## src/rtl/demux1_4_sched.sv

```systemverilog
// demux1_4_sched: round-robin scheduler for a shared 1-to-4 demux datapath.
// Define DEMUX_SCHED_TIMEOUT_EN to enable the SEND timeout abort and drop pulse.
module demux1_4_sched #(
  parameter int WIDTH   = 8,
  parameter int TIMEOUT = 16
) (
  input  logic             clk,
  input  logic             rst_n,
  input  logic             in_valid,
  input  logic [WIDTH-1:0] in_data,
  output logic             in_ready,
  input  logic [3:0]       out_ready,
  output logic [3:0]       out_valid,
  output logic [WIDTH-1:0] out_data,
  output logic [1:0]       sel,
  output logic [15:0]      xfer_cnt,
  output logic             drop
);

  typedef enum logic [1:0] {
    IDLE,
    ARB,
    SEND
  } state_t;

  state_t           state, state_n;
  logic [1:0]       ptr, ptr_n;
  logic [1:0]       sel_n;
  logic [3:0]       ov_n;
  logic [WIDTH-1:0] od_n;
  logic [15:0]      cnt_n;
  logic [1:0]       pick, idx;
  logic             found;
  logic             hs;
  logic             tmo;

  assign in_ready = (state == IDLE);
  assign hs = (state == SEND) && out_valid[sel] && out_ready[sel];

  // First ready channel starting from the priority pointer.
  always_comb begin
    found = 1'b0;
    pick  = ptr;
    idx   = ptr;
    for (int i = 0; i < 4; i++) begin
      idx = ptr + 2'(i);
      if (!found && out_ready[idx]) begin
        found = 1'b1;
        pick  = idx;
      end
    end
  end

`ifdef DEMUX_SCHED_TIMEOUT_EN
  logic [7:0] tcnt, tcnt_n;
  logic       drop_q;

  assign tmo  = (state == SEND) && !hs &&
                ((tcnt + 8'd1) == 8'(TIMEOUT));
  assign drop = drop_q;

  always_comb begin
    tcnt_n = tcnt;
    if (state == ARB && found)
      tcnt_n = 8'd0;
    else if (state == SEND && !hs)
      tcnt_n = tcnt + 8'd1;
  end

  always_ff @(posedge clk or negedge rst_n) begin
    if (!rst_n) begin
      tcnt   <= 8'd0;
      drop_q <= 1'b0;
    end else begin
      tcnt   <= tcnt_n;
      drop_q <= tmo;
    end
  end
`else
  assign tmo  = 1'b0;
  assign drop = 1'b0;
`endif

  always_comb begin
    state_n = state;
    ptr_n   = ptr;
    sel_n   = sel;
    ov_n    = out_valid;
    od_n    = out_data;
    cnt_n   = xfer_cnt;
    unique case (state)
      IDLE: begin
        if (in_valid) begin
          od_n    = in_data;
          state_n = ARB;
        end
      end
      ARB: begin
        if (found) begin
          sel_n   = pick;
          ov_n    = 4'b0001 << pick;
          state_n = SEND;
        end
      end
      SEND: begin
        if (hs) begin
          ov_n    = 4'b0000;
          ptr_n   = sel + 2'd1;
          cnt_n   = xfer_cnt + 16'd1;
          state_n = IDLE;
        end else if (tmo) begin
          ov_n    = 4'b0000;
          ptr_n   = sel + 2'd1;
          state_n = IDLE;
        end
      end
      default: begin
        ov_n    = 4'b0000;
        state_n = IDLE;
      end
    endcase
  end

  always_ff @(posedge clk or negedge rst_n) begin
    if (!rst_n) begin
      state     <= IDLE;
      ptr       <= 2'd0;
      sel       <= 2'd0;
      out_valid <= 4'b0000;
      out_data  <= '0;
      xfer_cnt  <= 16'd0;
    end else begin
      state     <= state_n;
      ptr       <= ptr_n;
      sel       <= sel_n;
      out_valid <= ov_n;
      out_data  <= od_n;
      xfer_cnt  <= cnt_n;
    end
  end

endmodule
```

## config.mk

```make
export PLATFORM = ihp-sg13g2
export DESIGN_NAME = demux1_4_sched
export DESIGN_NICKNAME = d
export VERILOG_FILES = /design/src/rtl/demux1_4_sched.sv
export SDC_FILE = /design/constraint.sdc
export NUM_CORES = 1
export LEC_CHECK = 0
export ABC_CLOCK_PERIOD_IN_PS = 1700
export BUFFER_PORTS_ARGS = -buffer_cell sg13g2_buf_4
export CORE_ASPECT_RATIO = 1.1
export CORE_MARGIN = 30
export CORE_UTILIZATION = 55
export CTS_BUF_LIST = sg13g2_buf_2 sg13g2_buf_4 sg13g2_buf_8
export DETAILED_ROUTE_END_ITERATION = 10
export PLACE_DENSITY = 0.85
export SYNTH_ARGS = -nofsm -noshare
export SYNTH_HDL_FRONTEND = slang
export SYNTH_SLANG_ARGS = --single-unit
```

## constraint.sdc

```tcl
create_clock -name clk -period 1.7 [get_ports clk]
set_input_delay 0.085 -clock clk [delete_from_list [all_inputs] [get_ports clk]]
set_output_delay 0.085 -clock clk [all_outputs]
set_load 0.01 [all_outputs]
```

==> key figures, run 1 <==
Outcome
  – Status: finished clean

CTS
  – Clk Latency, worst-skew pair: 0.22 ns
  – CTS tree: done
  – Longest Clk Path Bufs: 2
  – Num CTS Buffers: 9
  – Cts hold-fix bufs: 0
  – Cts repair resizes: 0
  – H-tree Lvls: 3
  – Clock sink count: 34
  – Clock-pin slew on the worst setup and hold paths: 0.04 ns
  – CTS root buf: buf_4
  – Post-CTS Setup Inserts: 0

Placement
  – Post-DP Area: ~3500 µm²
  – IO buf count: 45
  – Routability cong.: around 0.52
  – Placed Cells: between 150 and 200
  – Post-detail-place hpwl: 5078 µm

STA
  – Worst Max-Slew Pin Slew: roughly 0.29 ns
  – Slew Viols, Final: 0
  – Min cycle time layout: roughly 1.3 ns
  – Max frequency: about 0.76 GHz
  – Setup TNS: 0 ns
  – Slew HR: 0.8839
  – Period utilization: 0.7692
  – Clk_skew: between 0.005 and 0.006 ns
  – WHS: about 0.062 ns
  – RSZ-0062 raised after global routing: false
  – Max-fanout violation count: 0
  – Count of final hold-check violations: 0
  – Final setup vio count: 0

Layout
  – Post-route cell area: between 3000 and 4000 µm²
  – Total Nets Final: roughly 220
  – Non-Filler Instances: 208
  – Antenna Cells: 0
  – P&R area growth vs syn: 30.11%
  – Fillers: around 220
  – Share of cells above drive strength 1: 0.2788

GRT
  – Global route overflow: 0
  – Antenna violations before repair: 0
  – First-pass GRT wire length: 9208 µm
  – Vias in the first global route: roughly 1300
  – Largest net degree at the start of global routing: 9
  – GRT Util Overall: 0.05081

Synthesis
  – Synth warnings: 1
  – Register bit total from synthesis: 34
  – Area contributors post-synth: dfrbpq_1 (59%), xnor2_1 (7.2%), mux2_1 (6.4%)
  – Mean area per synthesized cell: ~20 µm²
  – Most common cell in the netlist: dfrbpq_1
  – Share of the synthesized area in the top cell type: 0.5870
  – Post-Syn Nets: 158
  – Largest area contributor in the netlist: dfrbpq_1
  – Synth cell count leaders: dfrbpq_1 (34), nand2_1 (15), xnor2_1 (14)
  – Main synth FF type: dfrbpq_1
  – Mapped Cells: 143
  – Synth unique cells: 25
  – Post-Synthesis Cell Area: between 2000 and 3000 µm²
  – Sequential area share after synthesis: 0.5870

Floorplan
  – Area of the core: around 4900 µm²
  – Initial Util: 0.5797
  – # Taps: 0
  – Die span in y: ~140 µm
  – IO Pins: 47
  – Die area: 17390 µm²
  – FP Rows: 19
  – Die W: ~130 µm

Worst setup path
  – Setup CP Type: reg2reg
  – Worst Path Required: around 1.8 ns
  – Worst Setup Start Kind: flop
  – Crit Path Max Fanout: 8
  – Crit path DAT: 1.40 ns
  – Worst Setup End Kind: flop

Pwr
  – Peak supply drop: about 5.4 mV
  – Power Density: just under 700 nW/µm²
  – Total leakage power: approximately 0.1 µW

Route
  – WL per Instance: about 30 µm
  – Routed wire length: about 6200 µm
  – Drc violations: 0
  – Vias: ~1300
  – Antenna Nets Post-Route: 0
  – DRT Pass-1 Iters: 4
  – Drt first-iter violations: 99
  – Via density: about 6

Flow run
  – Max-cap violations: 0

Hold path
  – Type of the worst min-delay path: in2reg
-- per-layer routing --
metal | vias to the layer above | global-route usage | wire, µm
Metal5 | - | 0 | 0
Metal4 | 0 | 0 | 105
Metal3 | 30 | 0.07544 | 2497
Metal2 | 601 | 0.1343 | 3644
Metal1 | 652 | - | -
-- sequential cells by signal, indices dropped and copies added (netlist names) --
name,flops
out_valid,4
xfer_cnt,16
ptr,2
out_data,8
state,2
sel,2
-- report_power, final --
part | switching, µW | internal (µW) | total [µW]
sequential | 144 | 1390 | 1540
combinational | 274 | 359 | 633
clock | 193 | 204 | 397
total | 611 | 1950 | 2570
-- cell families after synthesis --
group | count (synthesis) | share of synthesized area
AOI/OAI and AO/OA | 19 | 0.06839
xor gates and xnor gates | 17 | 0.08696
buffers and inverters | 5 | 0.01023
DFF | 34 | 0.5870
muxes | 10 | 0.06394
other | 1 | 0.002558
and+or+nand+nor | 57 | 0.1810
-- path summary, 6_finish.rpt --
kind                                                 end  depth (start not counted)  slack, ns                      from
worst max register to register  xfer_cnt[10]$_DFFE_PN0P_                          6       0.39   xfer_cnt[0]$_DFFE_PN0P_
max in group asynchronous       xfer_cnt[14]$_DFFE_PN0P_                          3       1.18                     rst_n
worst min-delay path             out_data[3]$_DFFE_PN0P_                          2       0.06                in_data[3]
worst max-delay path            xfer_cnt[10]$_DFFE_PN0P_                          6       0.39   xfer_cnt[0]$_DFFE_PN0P_
worst min register to register  xfer_cnt[15]$_DFFE_PN0P_                          1       0.29  xfer_cnt[15]$_DFFE_PN0P_
min in group asynchronous             sel[0]$_DFFE_PN0P_                          1       0.07                     rst_n
-- metrics by stage --
step | worst slack, ns | power, µW | util
2_1_floorplan | 0.5885 | 1809 | -
3_3_place_gp | 0.5009 | 2160 | 0.7209
3_5_place_dp | 0.4053 | 2185 | 0.7209
4_1_cts | 0.4026 | 2586 | 0.7543
5_1_grt | 0.2929 | 2684 | 0.7543
6_report | 0.3923 | 2566 | 0.7543
-- worst max-delay path, cell delays in order, from the launching register on --
cell and delay [ns]:
dfrbpq_1 0.24, and4_2 0.23, nand4_1 0.13, a21oi_2 0.10, buf_1 0.17, nand4_1 0.17
xnor2_1 0.14
-- area by class of cell --
cell class                      instances  area [µm²]  share of cell area
Inverter                                4       21.77            0.005897
Multi-Input combinational cell        103        1136              0.3076
Sequential cell                        34        1666              0.4511
Clock buffer                            9       130.6             0.03538
Timing Repair Buffer                   51       698.5              0.1892
Tie cell                                1       7.258            0.001966
Clock inverter                          6       32.66            0.008845
-- placed cells by master (no fill, tap or decap), types with 2 or more instances in the layout --
cell / n
nand4_1: 6
buf_4: 54
xor2_1: 3
nor2b_1: 4
o21ai_1: 8
a21oi_1: 5
nand3_1: 12
mux2_1: 10
buf_1: 5
nand2_1: 15
xnor2_1: 14
inv_1: 10
a21o_1: 2
nand2b_1: 4
dfrbpq_1: 34
a21oi_2: 2
nor2_1: 5
and2_1: 5
a22oi_1: 2
(Power assumes the default switching activity.)
==> run 2, diff against run 1 <==
==> config.mk (replaced) <==
export PLATFORM = ihp-sg13g2
export DESIGN_NAME = demux1_4_sched
export DESIGN_NICKNAME = d
export VERILOG_FILES = /design/src/rtl/demux1_4_sched.sv
export SDC_FILE = /design/constraint.sdc
export NUM_CORES = 1
export LEC_CHECK = 0
export ABC_CLOCK_PERIOD_IN_PS = 1150
export BUFFER_PORTS_ARGS = -buffer_cell sg13g2_buf_4
export CORE_ASPECT_RATIO = 1.1
export CORE_MARGIN = 30
export CORE_UTILIZATION = 48
export CTS_BUF_LIST = sg13g2_buf_2 sg13g2_buf_4 sg13g2_buf_8
export DETAILED_ROUTE_END_ITERATION = 10
export PLACE_DENSITY = 0.78
export SYNTH_ARGS = -nofsm -noshare
export SYNTH_HDL_FRONTEND = slang
export SYNTH_SLANG_ARGS = --single-unit
==> constraint.sdc (replaced) <==
create_clock -name clk -period 1.15 [get_ports clk]
set_input_delay 0.0575 -clock clk [delete_from_list [all_inputs] [get_ports clk]]
set_output_delay 0.0575 -clock clk [all_outputs]
set_load 0.01 [all_outputs]
==> key figures, run 2 (synthesis results as in run 1) <==
Outcome
  – Status: finished clean

Layout
  – Fillers: slightly below 300
  – Largest reg by FF count: xfer_cnt
  – Area of the multi-input gates: about 1100 µm²
  – Most frequent cells in the layout: buf_4 (54), dfrbpq_1 (33), buf_1 (19)
  – Non-Filler Instances: about 220
  – Fin util: 0.6563
  – Total Nets Final: 233
  – Seq. cell area: about 1700 µm²
  – Top Registers: xfer_cnt (16), out_data (8), out_valid (4)
  – P&R area growth vs syn: 33.95%
  – Antenna Cells: 0
  – Commonest non-fill, non-tap cell in the layout: buf_4
  – Share of cells above drive strength 1: 0.2748
  – Max reg flops: 16
  – Post-route cell area: around 3800 µm²

Hold path
  – Type of the worst min-delay path: in2reg
  – Min-delay src: in_data[5]

CTS
  – Cts hold-fix bufs: 0
  – Clk Latency, worst-skew pair: ~0.22 ns
  – Clock-pin slew on the worst setup and hold paths: about 0.040 ns
  – CTS tree: done
  – H-tree Lvls: 3
  – Longest Clk Path Bufs: 2
  – Clock sink count: 34
  – CTS root buf: buf_4
  – Num CTS Buffers: 9

Route
  – Routed wire length: roughly 6100 µm
  – Via density: 5.838
  – Antenna Nets Post-Route: 0
  – WL per Instance: roughly 28 µm
  – Drc violations: 0
  – Vias: 1296
  – Metal4 WL: about 52 µm
  – Metal2 Routed Length: roughly 3500 µm
  – DRT Pass-1 Iters: 4
  – Metal3 Wirelength: between 2000 and 3000 µm
  – Drt first-iter violations: 51

Pwr
  – Peak supply drop: 10.11 mV
  – Power Density: about 1000 nW/µm²
  – Total leakage power: around 0.15 µW

Flow run
  – Max-cap violations: 0

GRT
  – GRT Util Overall: 0.04682
  – First-pass GRT wire length: ~9400 µm
  – Antenna violations before repair: 0
  – Global route overflow: 0
  – Vias in the first global route: between 1000 and 1500
  – Largest net degree at the start of global routing: 9

STA
  – Worst Max-Slew Pin Slew: 0.3038 ns
  – Period utilization: 0.9380
  – Slew Viols, Final: 0
  – Slew HR: 0.8788
  – RSZ-0062 raised after global routing: true
  – Min cycle time layout: around 1.1 ns
  – Max-fanout violation count: 0
  – Setup TNS: 0 ns
  – Count of final hold-check violations: 0
  – Final setup vio count: 0
  – Max frequency: about 0.93 GHz
  – Clk_skew: around 0.0065 ns

Worst setup path
  – Worst Setup Start Kind: flop
  – Reg2reg setup slack: 0.07 ns
  – Crit Path Max Fanout: 8
  – Worst Path Required: approximately 1.3 ns
  – Crit path launch: state[0]$_DFFE_PN0P_
  – Setup CP Type: reg2reg
  – Worst Setup End Kind: flop
  – Crit path DAT: ~1.2 ns
  – Reg-to-Reg Start: state[0]$_DFFE_PN0P_

Placement
  – Post-detail-place hpwl: 4983 µm
  – Placed Cells: between 200 and 250
  – Routability cong.: 0.5367
  – IO buf count: 45
  – Post-DP Area: about 3600 µm²

Floorplan
  – Area of the core: approximately 5800 µm²
  – Initial Util: 0.4900
  – IO Pins: 47
  – # Taps: 0
  – Die area: around 19000 µm²
  – Die W: ~130 µm
  – Die span in y: between 100 and 150 µm
  – FP Rows: 21
## run 2: cell types whose count changed in the layout (fill, tap and decap cells not counted), sizes merged
cell  before  now
buf       60   74
## run 2: worst max-delay path, cell delays in order, from the launching register on
cell      delay [ns]
dfrbpq_1        0.19
buf_1           0.13
nor2_1          0.13
nand2_1         0.30
mux2_1          0.20
## run 2: per-stage QoR
step	power [µW]	hold slack, ns	setup WS (ns)
floorplan	2674	0.1545	0.03848
finish	3831	0.03463	0.07134
global route	4020	0.01397	-0.0005544
detailed placement	3268	0.2583	0.02112
CTS	3861	0.02504	0.01755
global placement	3226	0.2534	0.05790
## run 2: cell type report
class / count / area share
multi-input cells: 103 / 0.3002
clock inverters: 6 / 0.008592
flip-flops and latches: 34 / 0.4387
repair buffers: 65 / 0.2105
tie cells: 1 / 0.001909
clock buffers: 9 / 0.03437
inverters: 4 / 0.005728
## run 2: routing by layer
layer | share of wire | vias to the layer above | GRT usage
Metal1 | - | 680 | -
Metal2 | 0.58 | 602 | 0.1234
Metal3 | 0.42 | 14 | 0.06980
Metal4 | 0.0085 | 0 | 0
Metal5 | 0 | - | 0
## run 2: power breakdown
group	internal [µW]	switching [µW]	total [µW]
combinational	566	477	1040
sequential	2060	144	2200
clock	302	283	585
total	2930	904	3830
## run 2: worst paths after layout
kind	endpoint	cells after the start
worst max register to register	out_data[6]$_DFFE_PN0P_	4
max in group asynchronous	out_data[6]$_DFFE_PN0P_	2
min in group asynchronous	ptr[0]$_DFFE_PN0P_	1
worst min register to register	xfer_cnt[15]$_DFFE_PN0P_	1
worst max-delay path	out_data[6]$_DFFE_PN0P_	4
worst min-delay path	out_data[5]$_DFFE_PN0P_	2
## run 2: repair_timing
item | 4_1_cts | 5_1_grt
setup endpoints to repair | 0 | 9
setup buffers | 0 | 5
gates resized for setup | 0 | 4
==> run 3, diff against run 2 <==
--- a/config.mk
+++ b/config.mk
@@ -12,7 +12,7 @@
 export CORE_UTILIZATION = 48
 export CTS_BUF_LIST = sg13g2_buf_2 sg13g2_buf_4 sg13g2_buf_8
 export DETAILED_ROUTE_END_ITERATION = 10
-export PLACE_DENSITY = 0.78
+export PLACE_DENSITY_LB_ADDON = 0.25
 export SYNTH_ARGS = -nofsm -noshare
 export SYNTH_HDL_FRONTEND = slang
 export SYNTH_SLANG_ARGS = --single-unit
==> key figures, run 3 (synthesis results as in run 1) <==
Worst setup path
  – Setup CP Type: reg2reg
  – CP Cell Sequence: and4_2, nand4_1, a21oi_2, buf_1, nand3_1, xnor2_1
  – Critical-path top delay cell: and4_2
  – Worst Setup End Kind: flop
  – Delay-heaviest family, CP: simple AND/OR/NAND/NOR gates
  – Worst Path Required: 1.24 ns
  – R2R cell count: 6
  – Slowest stage delay, CP: approximately 0.19 ns
  – Reg-to-Reg Start: xfer_cnt[1]$_DFFE_PN0P_
  – Crit path DAT: between 1 and 1.5 ns
  – Crit Path Max Fanout: 8
  – Terminus of the critical flop-to-flop path: xfer_cnt[12]$_DFFE_PN0P_
  – Worst Setup Start Kind: flop
  – Reg2reg setup slack: 0.05 ns
  – Crit path buffers/inverters: 1

Layout
  – Fillers: around 290
  – Max reg flops: 16
  – Seq. cell area: around 1700 µm²
  – Commonest non-fill, non-tap cell in the layout: buf_4
  – P&R area growth vs syn: 33.63%
  – Largest reg by FF count: xfer_cnt
  – Total Nets Final: about 230
  – Antenna Cells: 0
  – Area of the multi-input gates: around 1100 µm²
  – Top Registers: xfer_cnt (16), out_data (8), out_valid (4)
  – Most frequent cells in the layout: buf_4 (54), dfrbpq_1 (32), buf_1 (18)
  – Share of cells above drive strength 1: 0.2760

Hold path
  – Hold path depth: 2
  – Hold Crit Endpoint: out_data[1]$_DFFE_PN0P_
  – Min-delay src: in_data[1]
  – Type of the worst min-delay path: in2reg

CTS
  – Longest Clk Path Bufs: 2
  – Clock-pin slew on the worst setup and hold paths: around 0.040 ns
  – Clock sink count: 34
  – H-tree Lvls: 3
  – Num CTS Buffers: 9
  – Clk Latency, worst-skew pair: ~0.21 ns
  – Cts hold-fix bufs: 0
  – CTS root buf: buf_4
  – CTS tree: done

Pwr
  – Peak supply drop: between 20 and 25 mV
  – Logic pwr share: 0.269
  – Total leakage power: roughly 0.15 µW
  – Internal power: 2929 µW
  – Switching Fraction: 0.2346
  – Clock share of power: 0.154
  – Sequential share of power: 0.577
  – Power Density: roughly 1000 nW/µm²
  – Switch Pwr: around 900 µW

Floorplan
  – # Taps: 0
  – Die span in y: ~140 µm
  – Die area: ~19000 µm²
  – IO Pins: 47
  – Die W: about 130 µm
  – Area of the core: 5792 µm²
  – FP Rows: 21
  – Initial Util: 0.4900

STA
  – Clk_skew: between 0.004 and 0.005 ns
  – Min cycle time layout: roughly 1.1 ns
  – WHS: approximately 0.03 ns
  – Period utilization: 0.9548
  – Final setup vio count: 0
  – Max-fanout violation count: 0
  – Setup TNS: 0 ns
  – Slew Viols, Final: 0
  – Slew HR: 0.8856
  – Worst Max-Slew Pin Slew: 0.2867 ns
  – RSZ-0062 raised after global routing: false
  – Max frequency: 0.9107 GHz
  – Count of final hold-check violations: 0

Route
  – Drc violations: 0
  – Via density: approximately 6
  – WL per Instance: around 27 µm
  – Vias: ~1300
  – Antenna Nets Post-Route: 0
  – Routed wire length: approximately 6000 µm
  – Drt first-iter violations: 56
  – DRT Pass-1 Iters: 4

GRT
  – Antenna violations before repair: 0
  – Vias in the first global route: roughly 1300
  – GRT Util Overall: 0.04466
  – First-pass GRT wire length: 8992 µm
  – Largest net degree at the start of global routing: 9
  – Global route overflow: 0

Placement
  – IO buf count: 45
  – Routability cong.: 0.5483
  – Post-detail-place hpwl: approximately 4900 µm

Flow run
  – Max-cap violations: 0

Outcome
  – Status: finished clean
[run 3: worst max path at each step]
stage | from | slack (ns) | endpoint | depth (start not counted)
2_1_floorplan | xfer_cnt[0]$_DFFE_PN0P_ | 0.04 | xfer_cnt[10]$_DFFE_PN0P_ | 5
3_3_place_gp | xfer_cnt[3]$_DFFE_PN0P_ | 0.09 | xfer_cnt[8]$_DFFE_PN0P_ | 6
3_5_place_dp | xfer_cnt[3]$_DFFE_PN0P_ | 0.03 | xfer_cnt[10]$_DFFE_PN0P_ | 5
4_1_cts | xfer_cnt[3]$_DFFE_PN0P_ | 0.01 | xfer_cnt[10]$_DFFE_PN0P_ | 5
5_1_grt | xfer_cnt[4]$_DFFE_PN0P_ | 0.00005 | xfer_cnt[12]$_DFFE_PN0P_ | 6
6_report | xfer_cnt[1]$_DFFE_PN0P_ | 0.05 | xfer_cnt[12]$_DFFE_PN0P_ | 6
[run 3: power groups by stage]
stage / registers (µW) / logic, µW / clock network [µW]
6_report: 2210 / 1030 / 588
5_1_grt: 2240 / 1120 / 646
4_1_cts: 2200 / 1040 / 602
3_5_place_dp: 2220 / 1030 / 0
3_3_place_gp: 2200 / 1020 / 0
2_1_floorplan: 2280 / 396 / 0
[run 3: cell type report]
| class | instances | area share |
|---|---|---|
| Clock buffer | 9 | 0.03445 |
| Clock inverter | 6 | 0.008612 |
| Inverter | 4 | 0.005742 |
| Multi-Input combinational cell | 103 | 0.3000 |
| Sequential cell | 34 | 0.4402 |
| Tie cell | 1 | 0.001914 |
| Timing Repair Buffer | 64 | 0.2091 |
[run 3: repair_timing]
item	CTS	global route
setup endpoints to repair	0	8
setup buffers	0	4
resized for setup	0	3
[run 3: metal layers]
layer | up-vias | wire, µm | track usage
Metal1 | 678 | - | -
Metal2 | 628 | 3425 | 0.1175
Metal3 | 18 | 2538 | 0.06677
Metal4 | 0 | 64 | 0
Metal5 | - | 0 | 0
[run 3: worst reg2reg max path: cells and delay by family (launching register included)]
kind / cells / stage delay [ns]
buf+inv: 1 / 0.11
xor+xnor: 1 / 0.11
simple gates: 3 / 0.39
flops: 1 / 0.18
compound gates: 1 / 0.17
[run 3: metrics by stage]
stage | cell area [µm²] | std cells | worst slack, ns | utilization | total power, µW
2_1_floorplan | 2838 | 143 | 0.03848 | - | 2674
3_3_place_gp | 3594 | 202 | 0.08750 | 0.6206 | 3226
3_5_place_dp | 3594 | 202 | 0.02899 | 0.6206 | 3255
4_1_cts | 3758 | 217 | 0.01322 | 0.6488 | 3846
5_1_grt | 3792 | 221 | 0.00005296 | 0.6548 | 4003
6_report | 3792 | 221 | 0.05198 | 0.6548 | 3827
